`config.mk`:
```
export PLATFORM = asap7
export DESIGN_NAME = div_unit
export DESIGN_NICKNAME = d
export VERILOG_FILES = /design/src/rtl/div_unit.sv
export SDC_FILE = /design/constraint.sdc
export NUM_CORES = 1
export LEC_CHECK = 0
export ABC_AREA = 1
export ABC_CLOCK_PERIOD_IN_PS = 540
export BUFFER_PORTS_ARGS = -buffer_cell BUFx2_ASAP7_75t_R
export CAP_MARGIN = 20
export CORE_MARGIN = 1
export CORE_UTILIZATION = 56
export CORNER = WC
export DETAILED_ROUTE_END_ITERATION = 16
export HOLD_SLACK_MARGIN = 2.0
export PLACE_DENSITY_LB_ADDON = 0.2
export SLEW_MARGIN = 20
export SYNTH_ARGS = -nofsm -noshare
export SYNTH_HDL_FRONTEND = slang
export SYNTH_SLANG_ARGS = --single-unit
```
`constraint.sdc`:
```
# times in ps, capacitances in fF
create_clock -name clk -period 540 [get_ports clk]
set_input_delay 108 -clock clk [delete_from_list [all_inputs] [get_ports clk]]
set_output_delay 108 -clock clk [all_outputs]
set_load 2 [all_outputs]
```
`src/rtl/div_unit.sv`:
```
// Iterative 32-bit restoring divider for MIPS DIV/DIVU. It takes 33 cycles from the
// start edge to done and returns the quotient (LO) and the remainder (HI).
module div_unit (
  input  logic        clk,
  input  logic        rstn,
  input  logic        start,
  input  logic        is_signed,
  input  logic [31:0] dividend,
  input  logic [31:0] divisor,
  output logic        busy,
  output logic        done,
  output logic [31:0] q,
  output logic [31:0] r,
  output logic        div_zero
);

  typedef enum logic [1:0] {IDLE, ITER, FIX} state_t;

  state_t             state;
  logic [4:0]         cnt;
  logic [31:0]        quo;
  logic [31:0]        rem;
  logic [31:0]        dsr_mag;
  logic [31:0]        dvd_orig;
  logic               q_neg;
  logic               r_neg;
  logic               dz;
  logic signed [32:0] trial;

  function automatic logic [31:0] neg32(input logic [31:0] v);
    return ~v + 32'd1;
  endfunction

  // rem < divisor holds throughout, so the difference always fits in 33 signed bits.
  assign trial = {rem, quo[31]} - {1'b0, dsr_mag};

  // Datapath: magnitude capture, then one quotient bit per ITER cycle.
  // quo starts out holding the dividend magnitude and fills with quotient bits.
  always_ff @(posedge clk) begin
    case (state)
      IDLE: if (start) begin
        quo      <= (is_signed && dividend[31]) ? neg32(dividend) : dividend;
        dsr_mag  <= (is_signed && divisor[31]) ? neg32(divisor) : divisor;
        dvd_orig <= dividend;
        q_neg    <= is_signed & (dividend[31] ^ divisor[31]);
        r_neg    <= is_signed & dividend[31];
        dz       <= (divisor == 32'd0);
        rem      <= 32'd0;
      end
      ITER: begin
        if (!trial[32]) begin
          rem <= trial[31:0];
          quo <= {quo[30:0], 1'b1};
        end else begin
          rem <= {rem[30:0], quo[31]};
          quo <= {quo[30:0], 1'b0};
        end
      end
      default: ;
    endcase
  end

  // Control and result registers.
  always_ff @(posedge clk or negedge rstn) begin
    if (!rstn) begin
      state    <= IDLE;
      cnt      <= 5'd0;
      busy     <= 1'b0;
      done     <= 1'b0;
      q        <= 32'd0;
      r        <= 32'd0;
      div_zero <= 1'b0;
    end else begin
      done <= 1'b0;
      case (state)
        IDLE: if (start) begin
          state <= ITER;
          cnt   <= 5'd0;
          busy  <= 1'b1;
        end
        ITER: begin
          cnt <= cnt + 5'd1;
          if (cnt == 5'd31) state <= FIX;
        end
        FIX: begin
          state    <= IDLE;
          busy     <= 1'b0;
          done     <= 1'b1;
          div_zero <= dz;
          if (dz) begin
            q <= 32'hFFFF_FFFF;
            r <= dvd_orig;
          end else begin
            q <= q_neg ? neg32(quo) : quo;
            r <= r_neg ? neg32(rem) : rem;
          end
        end
        default: state <= IDLE;
      endcase
    end
  end

endmodule

```
---- Yosys cells after proc, flatten, opt, wreduce, memory -nomap -nowiden ----
Cells that the tools add are included.
cells by class
  reductions and logical operators ........ 10
  bitwise logic cells ..................... 7
  shifts and indexed selects .............. 0
  order comparisons ....................... 0
  divide/modulo/power cells ............... 0
  multiply operators ...................... 0
  $add $sub $neg .......................... 6
  eq/ne operators ......................... 5
  mux-type cells .......................... 20
operators with widths
  operator               count
  $mux 32                9
  $add 32x1->32 const B  4
  $not 32->32            4
  $pmux 32 s2            2
  $sub 33x32->33         1
  $logic_not 32->1       1
  $pmux 5 s2             1
  $reduce_and 2->1       4
  $add 5x1->5 const B    1
  $eq 5x5->1 const B     1
  $mux 5                 1
  $mux 2                 2
  $ne 2x2->1 const B     2
  $pmux 2 s2             1
  $reduce_bool 2->1      2
  $mux 1                 3
  $and 1x1->1            2
  $eq 2x1->1 const B     1
  $eq 2x2->1 const B     1
  $logic_and 1x1->1      2
  $logic_not 2->1        1
  $pmux 1 s2             1
  $xor 1x1->1            1
word-level totals
  bits in latches ......................... 0
  memories ................................ 0
  register bits after elaboration ......... 205
  output and inout bits ................... 67
  logic and storage cells ................. 62
  ROM bits ................................ 0
  input port bits ......................... 68
  RAM bits ................................ 0

---- Logic depth before layout (Yosys ltp) ----
Gate-level depths: netlist (run 1).
  depth in word-level cells ............... 5
  mapped depth ............................ 14
  mapped depth without buffers ............ 13

---- Worst setup path before layout (run 1) ----
No wires, ideal clock.
  path kind ............................... reg-to-reg
  from .................................... reg quo[31]
  to ...................................... reg rem[10]
  period minus slack after synthesis ...... 551.6 ps
  slack ................................... -11.6 ps
  arrival time ............................ 521.6 ps
  setup time .............................. 30.0 ps
  cell stages (with the launch flop) ...... 14
  path buffers ............................ 1
  data required time ...................... 510.0 ps
  cells stage by stage .................... DFFHQNx1 -> INVx1 -> NOR2x1 -> FAx1 -> NAND2x1 -> AOI21x1 -> NAND2x1 -> AOI21x1 -> OAI21x1 -> NAND3x2 -> NAND2x2 -> BUFx6f -> OAI21x1 -> OAI21x1
between the ends
  word-level cells in the longest chain between the ends .. 3
RTL lines
  element                 line  source
  from (decl)             21    logic [31:0] quo;
  from (signal assigned)  42    quo <= (is_signed && dividend[31]) ? neg32(dividend) : dividend;
  from (signal assigned)  53    quo <= {quo[30:0], 1'b1};
  from (signal assigned)  56    quo <= {quo[30:0], 1'b0};
  $sub 33x32->33          35    assign trial = {rem, quo[31]} - {1'b0, dsr_mag};
  $mux 32                 51    if (!trial[32]) begin
  $pmux 32 s2             40    case (state)
  to (signal assigned)    52    rem <= trial[31:0];
  to (signal assigned)    55    rem <= {rem[30:0], quo[31]};
  to (decl)               22    logic [31:0] rem;
No other way between the ends.
A chain may end at the register's enable or synchronous reset.

---- Worst setup path in the final report (run 1) ----
  from .................................... reg dsr_mag[16]
  to ...................................... reg rem[26]
between the ends
  word-level cells in the longest chain between the ends .. 3
RTL lines
  element                 line  source
  from (decl)             23    logic [31:0] dsr_mag;
  from (signal assigned)  43    dsr_mag <= (is_signed && divisor[31]) ? neg32(divisor) : divisor;
  $sub 33x32->33          35
  $mux 32                 51
  $pmux 32 s2             40
No other way between the ends.

==> impl_results.md, run 1 <==
* Max rail drop VDD at 0.004224 V
* Final core area utilization at 0.6515
* Routed wl M4 at 400 um
* DRC Markers at 0
* Vias per cell at 6.805
* Core Region at 403.5 um^2
* Gpl congestion at 0.6471
* Worst path bufs/invs at 3
* Measured slew at the worst slew-check pin at 222.2 ps
* Port Buffers at 134
* Vias in the first global route at 15564
* Status: finished, violations left
* Hold_ws at 16.07 ps
* Top cell type's share of synthesized area at 0.1663
* Drt total wl at 4849 um
* Skew final at 13.09 ps
* RSZ-0062 raised after global routing: true
* Total vias in the final route at 16603
* M3 Routed Length at 2525 um
* Reg2reg setup slack at -1 ps
* Worst skew pair latency at 147 ps
* Worst min-delay path category: input port to flip-flop
* CTS root buffer: BUFx4
* List of most frequent post-synthesis cells: INVx1, NOR2x1, OAI21x1
* Clock-pin slew on the worst setup and hold paths at 24 ps
* CP dominant cell by count: NAND2x2
* Post-route ant nets at 0
* Fraction of layout cells with a size suffix above 1 at 0.2836
* Die height at 22.26 um
* First-pass GRT wire length at 7652 um
* Final setup violating endpoints at 3
* Dpl cells at 2340
* PD cells at 12460 mW/mm^2
* Maximum fanout along the worst path at 9
* Largest stage delay on the critical path at 93 ps
* WS Path Type: flip-flop to flip-flop
* Most common cell in the synthesized netlist: INVx1
* # H-tree levels at 1
* Pin count of the biggest net entering global routing at 43
* PnR worst setup slack at -1.364 ps
* Design Power at 3277 uW
* Final nets at 2341
* Violated checks: negative setup slack
* Clock buffer depth at 3
* Min cycle time layout at 541.4 ps
* Drt pass-1 iters at 4
* Syn Area/Cell at 0.1185 um^2
* Fraction of registers with async set/reset at 0.3610
* Die X at 22.26 um
* Mapped Area at 229.8 um^2
* Seq cells post-synth at 205
* Worst Setup End Kind: flip-flop
* M2 WL at 1752 um
* TritonCTS clock tree: built
* Max-slew violation count at 0
* IO Pins at 135
* DR iter-0 viols at 230
* Design Area, Final at 262.9 um^2
* CP Cell Sequence: XNOR2x2, INVx1, NOR2x1, NAND2x2, NOR2x2, NAND2x2, INVx2, OAI21x1, NAND3x1, NAND2x2, BUFx6f, NOR2x1, OAI21x1
* Part of the Yosys area used for sequential elements at 0.2883
* Antenna diodes at 0
* Placed cell area at 250.8 um^2
* Syn. warnings at 1
* Grt ovf at 0
* Top_reg_cell synth: DFFHQNx1
* MaxCap Viol Count at 0
* Kind of start point of the critical path: flip-flop
* Distinct cells, synth at 41
* Peak Freq at 1847 MHz
* Post-synth top area cell: DFFHQNx1
* Layout area overhead at 14.41%
* Post-Layout Cell Count at 2440
* Final Hold Fails at 0
* CTS buffer count at 27
* Fin crit share at 1.003
* Row count at 74
* Static leakage at 2.854 uW
* Initial Util at 0.5694
* GRT Total Usage at 0.1166
* Post-synthesis cell count at 1939
* Wirelength per Cell at 1.987 um
* Relative slew slack at 0.3055
* Crit-path slowest cell: DFFHQNx1
* Clk sinks at 205
* Largest cells by area after synthesis: DFFHQNx1, DFFASRHQNx1, OAI21x1
* Cell family with most CP delay: simple AND/OR/NAND/NOR gates
* CP Data Required Time at 656 ps
* Final HPWL DP at 3975 um
* WP data arrival at 657 ps
* DIE AREA at 495.3 um^2
what timing repair did:
item | 4_1_cts | 5_1_grt
hold buffers | 23 | 12
setup endpoints to repair | 16 | 36
cloned | 1 | 1
setup buffers | 1 | 11
pin swaps | 1 | 5
gates resized for setup | 4 | 8
hold endpoints to repair | 52 | 22
area by class of cell:
type                            count  area, um^2
Inverter                          326       14.36
Multi-Input combinational cell   1320       142.5
Timing Repair Buffer              318       24.49
Fill cell                        2294       140.6
Clock buffer                       48       7.596
Sequential cell                   205       66.25
Tie cell                           74       3.237
Clock inverter                      1     0.07290
Tap cell                          148       4.316
state kept, by name (all words and copies together) (netlist names), 2 cells and up:
signal    cells
dvd_orig     32
rem          32
r            32
quo          32
state         2
dsr_mag      32
cnt           5
q            32
stage by stage:
stage / TNS, ps / setup WS [ps]
6_report: -2.352 / -1.364
3_3_place_gp: 0 / 13.96
5_1_grt: -497.8 / -21.87
3_5_place_dp: 0 / 2.270
4_1_cts: 0 / 0.2436
2_1_floorplan: -58.66 / -3.234
power by group:
group	switching [uW]	internal, uW	total, uW
Sequential	130	593	724
Combinational	1210	998	2210
Clock	131	208	339
Total	1470	1800	3280
metal layers:
layer,part of all wire,up-vias,GRT usage
M7,0.00021,-,0.0004498
M6,0,2,0
M5,0.035,4,0.02702
M4,0.082,145,0.01603
M3,0.52,728,0.2563
M2,0.36,8943,0.2625
M1,-,6781,-
worst reg2reg max path, delay by kind of cell (launching register included):
family                 cells  stage delay (ps)
buffers and inverters      3               84
flip-flops                 1               93
AND/OR/NAND/NOR            7              223
AO/OA/AOI/OAI              2               44
XOR/XNOR                   1               65
final timing paths:
kind                                           to             startpoint  cells after the start
setup / recovery            rem[26]$_SDFFCE_PN0P_  dsr_mag[16]$_DFFE_PP_                     13
hold / removal             dvd_orig[22]$_DFFE_PP_           dividend[22]                      2
setup reg to reg            rem[26]$_SDFFCE_PN0P_  dsr_mag[16]$_DFFE_PP_                     13
hold reg to reg                  q[8]$_DFFE_PN0P_       q[8]$_DFFE_PN0P_                      1
max in group asynchronous        r[4]$_DFFE_PN0P_                   rstn                      4
min in group asynchronous       q[26]$_DFFE_PN0P_                   rstn                      3
layout by cell type, fill, tap and decap left out, drive strengths merged:
cell       netlist  layout
AND2            62      62
AND3            47      47
AND4             7       7
AND5             1       1
AO21           169     169
AO22            14      14
AO221           10      10
AO31             1       1
AO32             4       4
AOI21           81      81
AOI22           27      27
BUF             87     366
DFFASRHQN       74      74
DFFHQN         131     131
FA               1       1
INV            326     327
MAJ              5       5
NAND2          183     183
NAND3           23      23
NOR2           249     249
NOR3             5       5
OA21            39      39
OA211            3       3
OA22             2       2
OAI21          210     210
OAI22            9       9
OR2              6       6
OR3             13      13
OR4              6       6
TIEHI            1      74
XNOR2           35      35
XOR2           108     108
logic make-up after synthesis:
| logic type | Yosys count | share of synthesized area |
|---|---|---|
| buffers and inverters | 413 | 0.09322 |
| adder cells (fa/ha/maj) | 6 | 0.003744 |
| XOR/XNOR | 143 | 0.09994 |
| flip-flops | 205 | 0.2883 |
| AND/OR/NAND/NOR | 602 | 0.2421 |
| AO/OA/AOI/OAI | 569 | 0.2724 |
| other | 1 | 0.0001904 |
(Power assumes the default switching activity.)
==> run 2, diff against run 1 <==
Settings changed: ABC_CLOCK_PERIOD_IN_PS 540 to 560, CORE_UTILIZATION 56 to 62, SLEW_MARGIN 20 to 5.
Clock period 540 ps to 560 ps, I/O delays scaled along.
==> impl_results.md, run 2 (synthesized netlist as in run 1, its figures left out) <==
* Placed cell area at 247.6 um^2 (-1.3%)
* DRC Markers at 0 (unchanged)
* Total of fill cells in the finished design at 1990 (-13%)
* Total vias in the final route at 16496 (-0.64%)
* Skew final at 13.47 ps (+0.3841 ps)
* Worst min-delay path category: input port to async pin
* Status: completed
* MaxCap Viol Count at 0 (unchanged)
* CP dominant cell by count: OAI21x1
* First-pass GRT wire length at 7452 um (-2.6%)
* Kind of start point of the critical path: flip-flop
* Drt pass-1 iters at 4 (unchanged)
* # H-tree levels at 1 (unchanged)
* Die height at 21.25 um (-4.5%)
* Max rail drop VDD at 0.006056 V (+43%)
* Clock buffer depth at 3 (unchanged)
* CTS root buffer: BUFx4
* M2 WL at 1630 um (-7.0%)
* Worst Setup End Kind: flip-flop
* GRT Total Usage at 0.1247 (+0.008126)
* DR iter-0 viols at 258 (+12%)
* Static leakage at 2.781 uW (-2.5%)
* Clock-pin slew on the worst setup and hold paths at 24 ps (about the same)
* Final Hold Fails at 0 (unchanged)
* Internal power at 1692 uW (-6.0%)
* WS Path Type: flip-flop to flip-flop
* Cell family with most CP delay: simple AND/OR/NAND/NOR gates
* PnR worst setup slack at 17.72 ps (+19.08 ps)
* Seq pwr share at 0.226 (+0.005)
* Maximum fanout along the worst path at 12 (+3)
* Number of cells on the critical path at 11 (-2)
* WP data arrival at 662 ps (+5 ps)
* Design Power at 3106 uW (-5.2%)
* M3 Routed Length at 2496 um (-1.1%)
* Clk sinks at 205 (unchanged)
* Final core area utilization at 0.7029 (+0.05141)
* Multi-input logic area at 142.5 um^2 (about the same)
* Design Area, Final at 259.0 um^2 (-1.5%)
* Combinational fraction of design power at 0.673 (-0.003)
* Pre-CTS setup slack at 3.647 ps (+1.377 ps)
* Fraction of layout cells with a size suffix above 1 at 0.2715 (-0.01208)
* Post-route ant nets at 0 (unchanged)
* Final HPWL DP at 3833 um (-3.6%)
* Antenna diodes at 0 (unchanged)
* Final nets at 2302 (-1.7%)
* Clock share of power at 0.101 (-0.002)
* Vias in the first global route at 15482 (-0.53%)
* Reg2reg path depth at 11 (-2)
* Layout area overhead at 12.74%
* Final setup violating endpoints at 0 (-3)
* RSZ-0062 raised after global routing: true
* Die X at 21.25 um (-4.5%)
* Measured slew at the worst slew-check pin at 253.7 ps (+31.47 ps)
* CTS buffer count at 27 (unchanged)
* CP Data Required Time at 679 ps (+24 ps)
* Routed wl M4 at 426 um (+6.5%)
* FF/Latch Area at 66.25 um^2 (unchanged)
* Port Buffers at 134 (unchanged)
* Peak Freq at 1844 MHz (-0.17%)
* Min cycle time layout at 542.3 ps (+0.9154 ps)
* Crit-path slowest cell: DFFHQNx1
* CP Cell Sequence: XOR2x2, NOR2x2, AND2x2, NAND2x1, AOI21x1, OAI21x1, NAND3x1, NAND2x2, BUFx6f, NOR2x1, OAI21x1
* Commonest cells after routing, fill and taps aside: INVx1, BUFx2, NOR2x1, OAI21x1, NAND2x1
* Commonest non-fill, non-tap cell in the layout: INVx1
* Initial Util at 0.6235 (+0.05407)
* Gpl congestion at 0.6186 (-4.4%)
* Hold_ws at 11.34 ps (-4.732 ps)
* Grt ovf at 0 (unchanged)
* Net switching power at 1412 uW (-4.2%)
* Worst skew pair latency at 150 ps (+3 ps)
* Fin crit share at 0.9684 (-0.03417)
* TritonCTS clock tree: built
* PD cells at 11990 mW/mm^2 (-3.8%)
* DIE AREA at 451.6 um^2 (-8.8%)
* Row count at 71 (-4.1%)
* Drt total wl at 4701 um (-3.1%)
* Worst path bufs/invs at 1 (-2)
* Pin count of the biggest net entering global routing at 70 (+63%)
* Core Region at 368.5 um^2 (-8.7%)
* Net Sw Frac at 0.4544 (+0.004538)
* Largest stage delay on the critical path at 110 ps (+16 ps)
* Vias per cell at 6.885 (+1.2%)
* Wirelength per Cell at 1.962 um (-1.3%)
* Max-slew violation count at 0 (unchanged)
* IO Pins at 135 (unchanged)
* Relative slew slack at 0.2071 (-0.09835)
==> run 2: cell types whose count changed in the layout (fill, tap and decap cells not counted), sizes merged <==
cell | previous run | this run
BUF | 366 | 327
INV | 327 | 328
==> run 2: path summary, 6_finish.rpt <==
path                                 startpoint                     to  slack (ps)
setup / recovery           rem[3]$_SDFFCE_PN0P_  rem[20]$_SDFFCE_PN0P_          18
hold / removal                             rstn      q[23]$_DFFE_PN0P_          11
setup reg to reg           rem[3]$_SDFFCE_PN0P_  rem[20]$_SDFFCE_PN0P_          18
hold reg to reg               q[21]$_DFFE_PN0P_      q[21]$_DFFE_PN0P_          83
max in group asynchronous                  rstn       r[2]$_DFFE_PN0P_         399
min in group clk                    divisor[30]  dsr_mag[30]$_DFFE_PP_          13
==> run 2: worst reg2reg max path, delay by kind of cell (launching register included) <==
family          cells  stage delay [ps]
simple gates        6              185
flops               1              110
compound gates      3               93
xor+xnor            1               77
buf+inv             1               47
==> run 2: layer usage <==
metal,vias up,GRT usage
M4,149,0.02173
M2,8860,0.2724
M5,2,0.02762
M7,-,0
M1,6704,-
M6,2,0
M3,779,0.2796
==> run 2: through the flow <==
stage	std cells	setup TNS (ps)
finish	2396	0
global route	2396	-1.118
CTS	2369	0
detailed placement	2300	0
global placement	2300	0
floorplan	2012	0
==> run 2: power groups by stage <==
stage               Combinational, uW  Clock [uW]  Sequential (uW)
CTS                              2040         316              704
global route                     2180         330              713
floorplan                        1790           0              706
finish                           2090         314              703
global placement                 2000           0              711
detailed placement               2030           0              713
==> run 2: layout make-up <==
cell class / count / area share
inverters: 326 / 0.05544
tie cells: 74 / 0.01250
multi-input cells: 1320 / 0.5501
repair buffers: 279 / 0.08201
flip-flops and latches: 205 / 0.2558
clock inverters: 2 / 0.0005629
well taps: 142 / 0.01599
clock buffers: 48 / 0.02764
==> run 2: what timing repair did <==
action                                 in CTS  in global routing
resized for setup                           0                 16
setup endpoints to repair                   0                 34
setup buffers                               0                 10
hold buffers                               19                 15
endpoints found under the hold margin      54                 15
==> run 3, diff against run 2 <==
Settings changed: CORE_MARGIN 1 to 1.5.
==> impl_results.md, run 3 (synthesized netlist as in run 1, its figures left out) <==
* Gpl congestion at 0.6037 (-2.4%)
* Reg2reg setup slack at 14 ps (-3 ps)
* Net switching power at 1410 uW (-0.11%)
* Worst min-delay path category: input port to flip-flop
* DRC Markers at 0 (unchanged)
* Fraction of layout cells with a size suffix above 1 at 0.2711 (-0.0004437)
* Seq pwr share at 0.226 (about the same)
* PnR worst setup slack at 14.35 ps (-3.370 ps)
* Status: completed
* Clock buffer depth at 3 (unchanged)
* Die height at 22.25 um (+4.7%)
* Worst hold stages at 2
* Pin count of the biggest net entering global routing at 51 (-27%)
* Min cycle time layout at 545.6 ps (+3.370 ps)
* GRT busiest layer: M3
* GRT M3 Usage at 0.2592 (-0.02035)
* Dpl cells at 2301 (+0.043%)
* Skew final at 16.00 ps (+2.531 ps)
* Final core area utilization at 0.7133 (+0.01040)
* Largest stage delay on the critical path at 87 ps (-22 ps)
* Worst skew pair latency at 153 ps (+2 ps)
* Commonest non-fill, non-tap cell in the layout: INVx1
* Initial Util at 0.6324 (+0.008906)
* Max rail drop VDD at 0.004578 V (-24%)
* Grt ovf at 0 (unchanged)
* Static leakage at 2.787 uW (+0.20%)
* Layout area overhead at 12.79% (about the same)
* Post-Layout Cell Count at 2394 (-0.083%)
* Routing usage on M4 at 0.02119 (-0.0005415)
* M2 WL at 1704 um (+4.5%)
* M2 usage at 0.2506 (-0.02172)
* Fin crit share at 0.9744 (+0.006017)
* DR iter-0 viols at 236 (-8.5%)
* # H-tree levels at 1 (unchanged)
* First-pass GRT wire length at 7683 um (+3.1%)
* Antenna diodes at 0 (unchanged)
* TritonCTS clock tree: built
* Vias per cell at 6.947 (+0.91%)
* GRT Total Usage at 0.1159 (-0.008823)
* Port Buffers at 134 (unchanged)
* CTS root buffer: BUFx4
* CP Data Required Time at 678 ps (about the same)
* Clock-pin slew on the worst setup and hold paths at 25 ps (about the same)
* Final setup violating endpoints at 0 (unchanged)
* Pre-CTS setup slack at 12.43 ps (+8.788 ps)
* RSZ-0062 raised after global routing: true
* Design Area, Final at 259.2 um^2 (about the same)
* Row count at 70 (-1.4%)
* Die X at 22.25 um (+4.7%)
* Relative slew slack at 0.2038 (-0.003363)
* Post-route ant nets at 0 (unchanged)
* Combinational fraction of design power at 0.669 (-0.004)
* Routed wl M4 at 452 um (+6.1%)
* Core Region at 363.3 um^2 (-1.4%)
* CP dominant cell by count: OAI21x1
* IO Pins at 135 (unchanged)
* Crit-path slowest cell: DFFHQNx1
* Final HPWL DP at 3958 um (+3.3%)
* CTS buffer count at 28 (+3.7%)
* Reg2reg path depth at 14 (+3)
* Max-slew violation count at 0 (unchanged)
* Total vias in the final route at 16632 (+0.82%)
* Placed cell area at 247.8 um^2 (about the same)
* PD cells at 11990 mW/mm^2 (about the same)
* M3 Routed Length at 2531 um (+1.4%)
* Drt pass-1 iters at 4 (unchanged)
* Clock share of power at 0.105 (+0.004)
* WP data arrival at 664 ps (+3 ps)
* Drt total wl at 4844 um (+3.0%)
* Kind of start point of the critical path: flip-flop
* WS Path Type: flip-flop to flip-flop
* Final Hold Fails at 0 (unchanged)
* Maximum fanout along the worst path at 19 (+7)
* Vias in the first global route at 15506 (+0.16%)
* Clk sinks at 205 (unchanged)
* CP Cell Sequence: INVx2, NOR2x2, FAx1, INVx1, NOR2x1, OAI21x1, NOR2x1, OAI21x1, AOI21x1, OAI21x1, NAND2x1, BUFx10, NOR2x1, OAI21x1
* Wirelength per Cell at 2.023 um (+3.1%)
* Measured slew at the worst slew-check pin at 254.8 ps (+1.076 ps)
* DIE AREA at 495.1 um^2 (+9.6%)
* MaxCap Viol Count at 0 (unchanged)
* Commonest cells after routing, fill and taps aside: INVx1, BUFx2, NOR2x1, OAI21x1, NAND2x1
* Net Sw Frac at 0.4536 (-0.0007782)
* Peak Freq at 1833 MHz (-0.62%)
* Worst Setup End Kind: flip-flop
* Final nets at 2302 (unchanged)
* Internal power at 1695 uW (+0.21%)
## run 3: area by class of cell
type	count	area (um^2)
clock inverters	2	0.1604
multi-input cells	1320	142.4
clock buffers	49	7.611
tie cells	74	3.237
inverters	326	14.38
repair buffers	278	21.07
well taps	140	4.082
fillers	1953	104.2
flip-flops and latches	205	66.25
## run 3: stage by stage
stage | power, uW | hold slack (ps) | TNS [ps]
final | 3108 | 15.54 | 0
after global routing | 3229 | 3.528 | -7.085
after CTS | 3076 | 2.493 | 0
after detailed placement | 2749 | 83.01 | 0
after global placement | 2718 | 82.11 | 0
after floorplan | 2500 | 79.17 | 0
## run 3: per-layer routing
layer	vias to the layer above	share of wire
M1	6703	-
M2	8970	0.35
M3	805	0.52
M4	150	0.093
M5	2	0.032
M6	2	0
M7	-	0
## run 3: power by group through the flow
stage | clock [uW] | combinational (uW) | sequential, uW
floorplan | 0 | 1790 | 706
detailed placement | 0 | 2040 | 711
finish | 328 | 2080 | 702
CTS | 330 | 2040 | 702
global route | 342 | 2170 | 712
global placement | 0 | 2010 | 709
## run 3: timing repair
| action | CTS | global route |
|---|---|---|
| setup buffers | 0 | 9 |
| resized for setup | 0 | 11 |
| endpoints found under the hold margin | 46 | 8 |
| hold buffers | 25 | 8 |
| endpoints found under the setup margin | 0 | 33 |
## run 3: path summary, 6_finish.rpt
path | to | from
setup / recovery | rem[29]$_SDFFCE_PN0P_ | quo[31]$_DFFE_PP_
hold / removal | dvd_orig[22]$_DFFE_PP_ | dividend[22]
setup reg to reg | rem[29]$_SDFFCE_PN0P_ | quo[31]$_DFFE_PP_
hold reg to reg | q[21]$_DFFE_PN0P_ | q[21]$_DFFE_PN0P_
max in group asynchronous | q[8]$_DFFE_PN0P_ | rstn
min in group asynchronous | q[25]$_DFFE_PN0P_ | rstn
## run 3: critical path: cells and delay by family (launching register included)
kind                     cells  cell delay [ps]
AO/OA/AOI/OAI                5              111
adder cells (fa/ha/maj)      1               51
buffers and inverters        3              113
flip-flops                   1               87
AND/OR/NAND/NOR              5              138
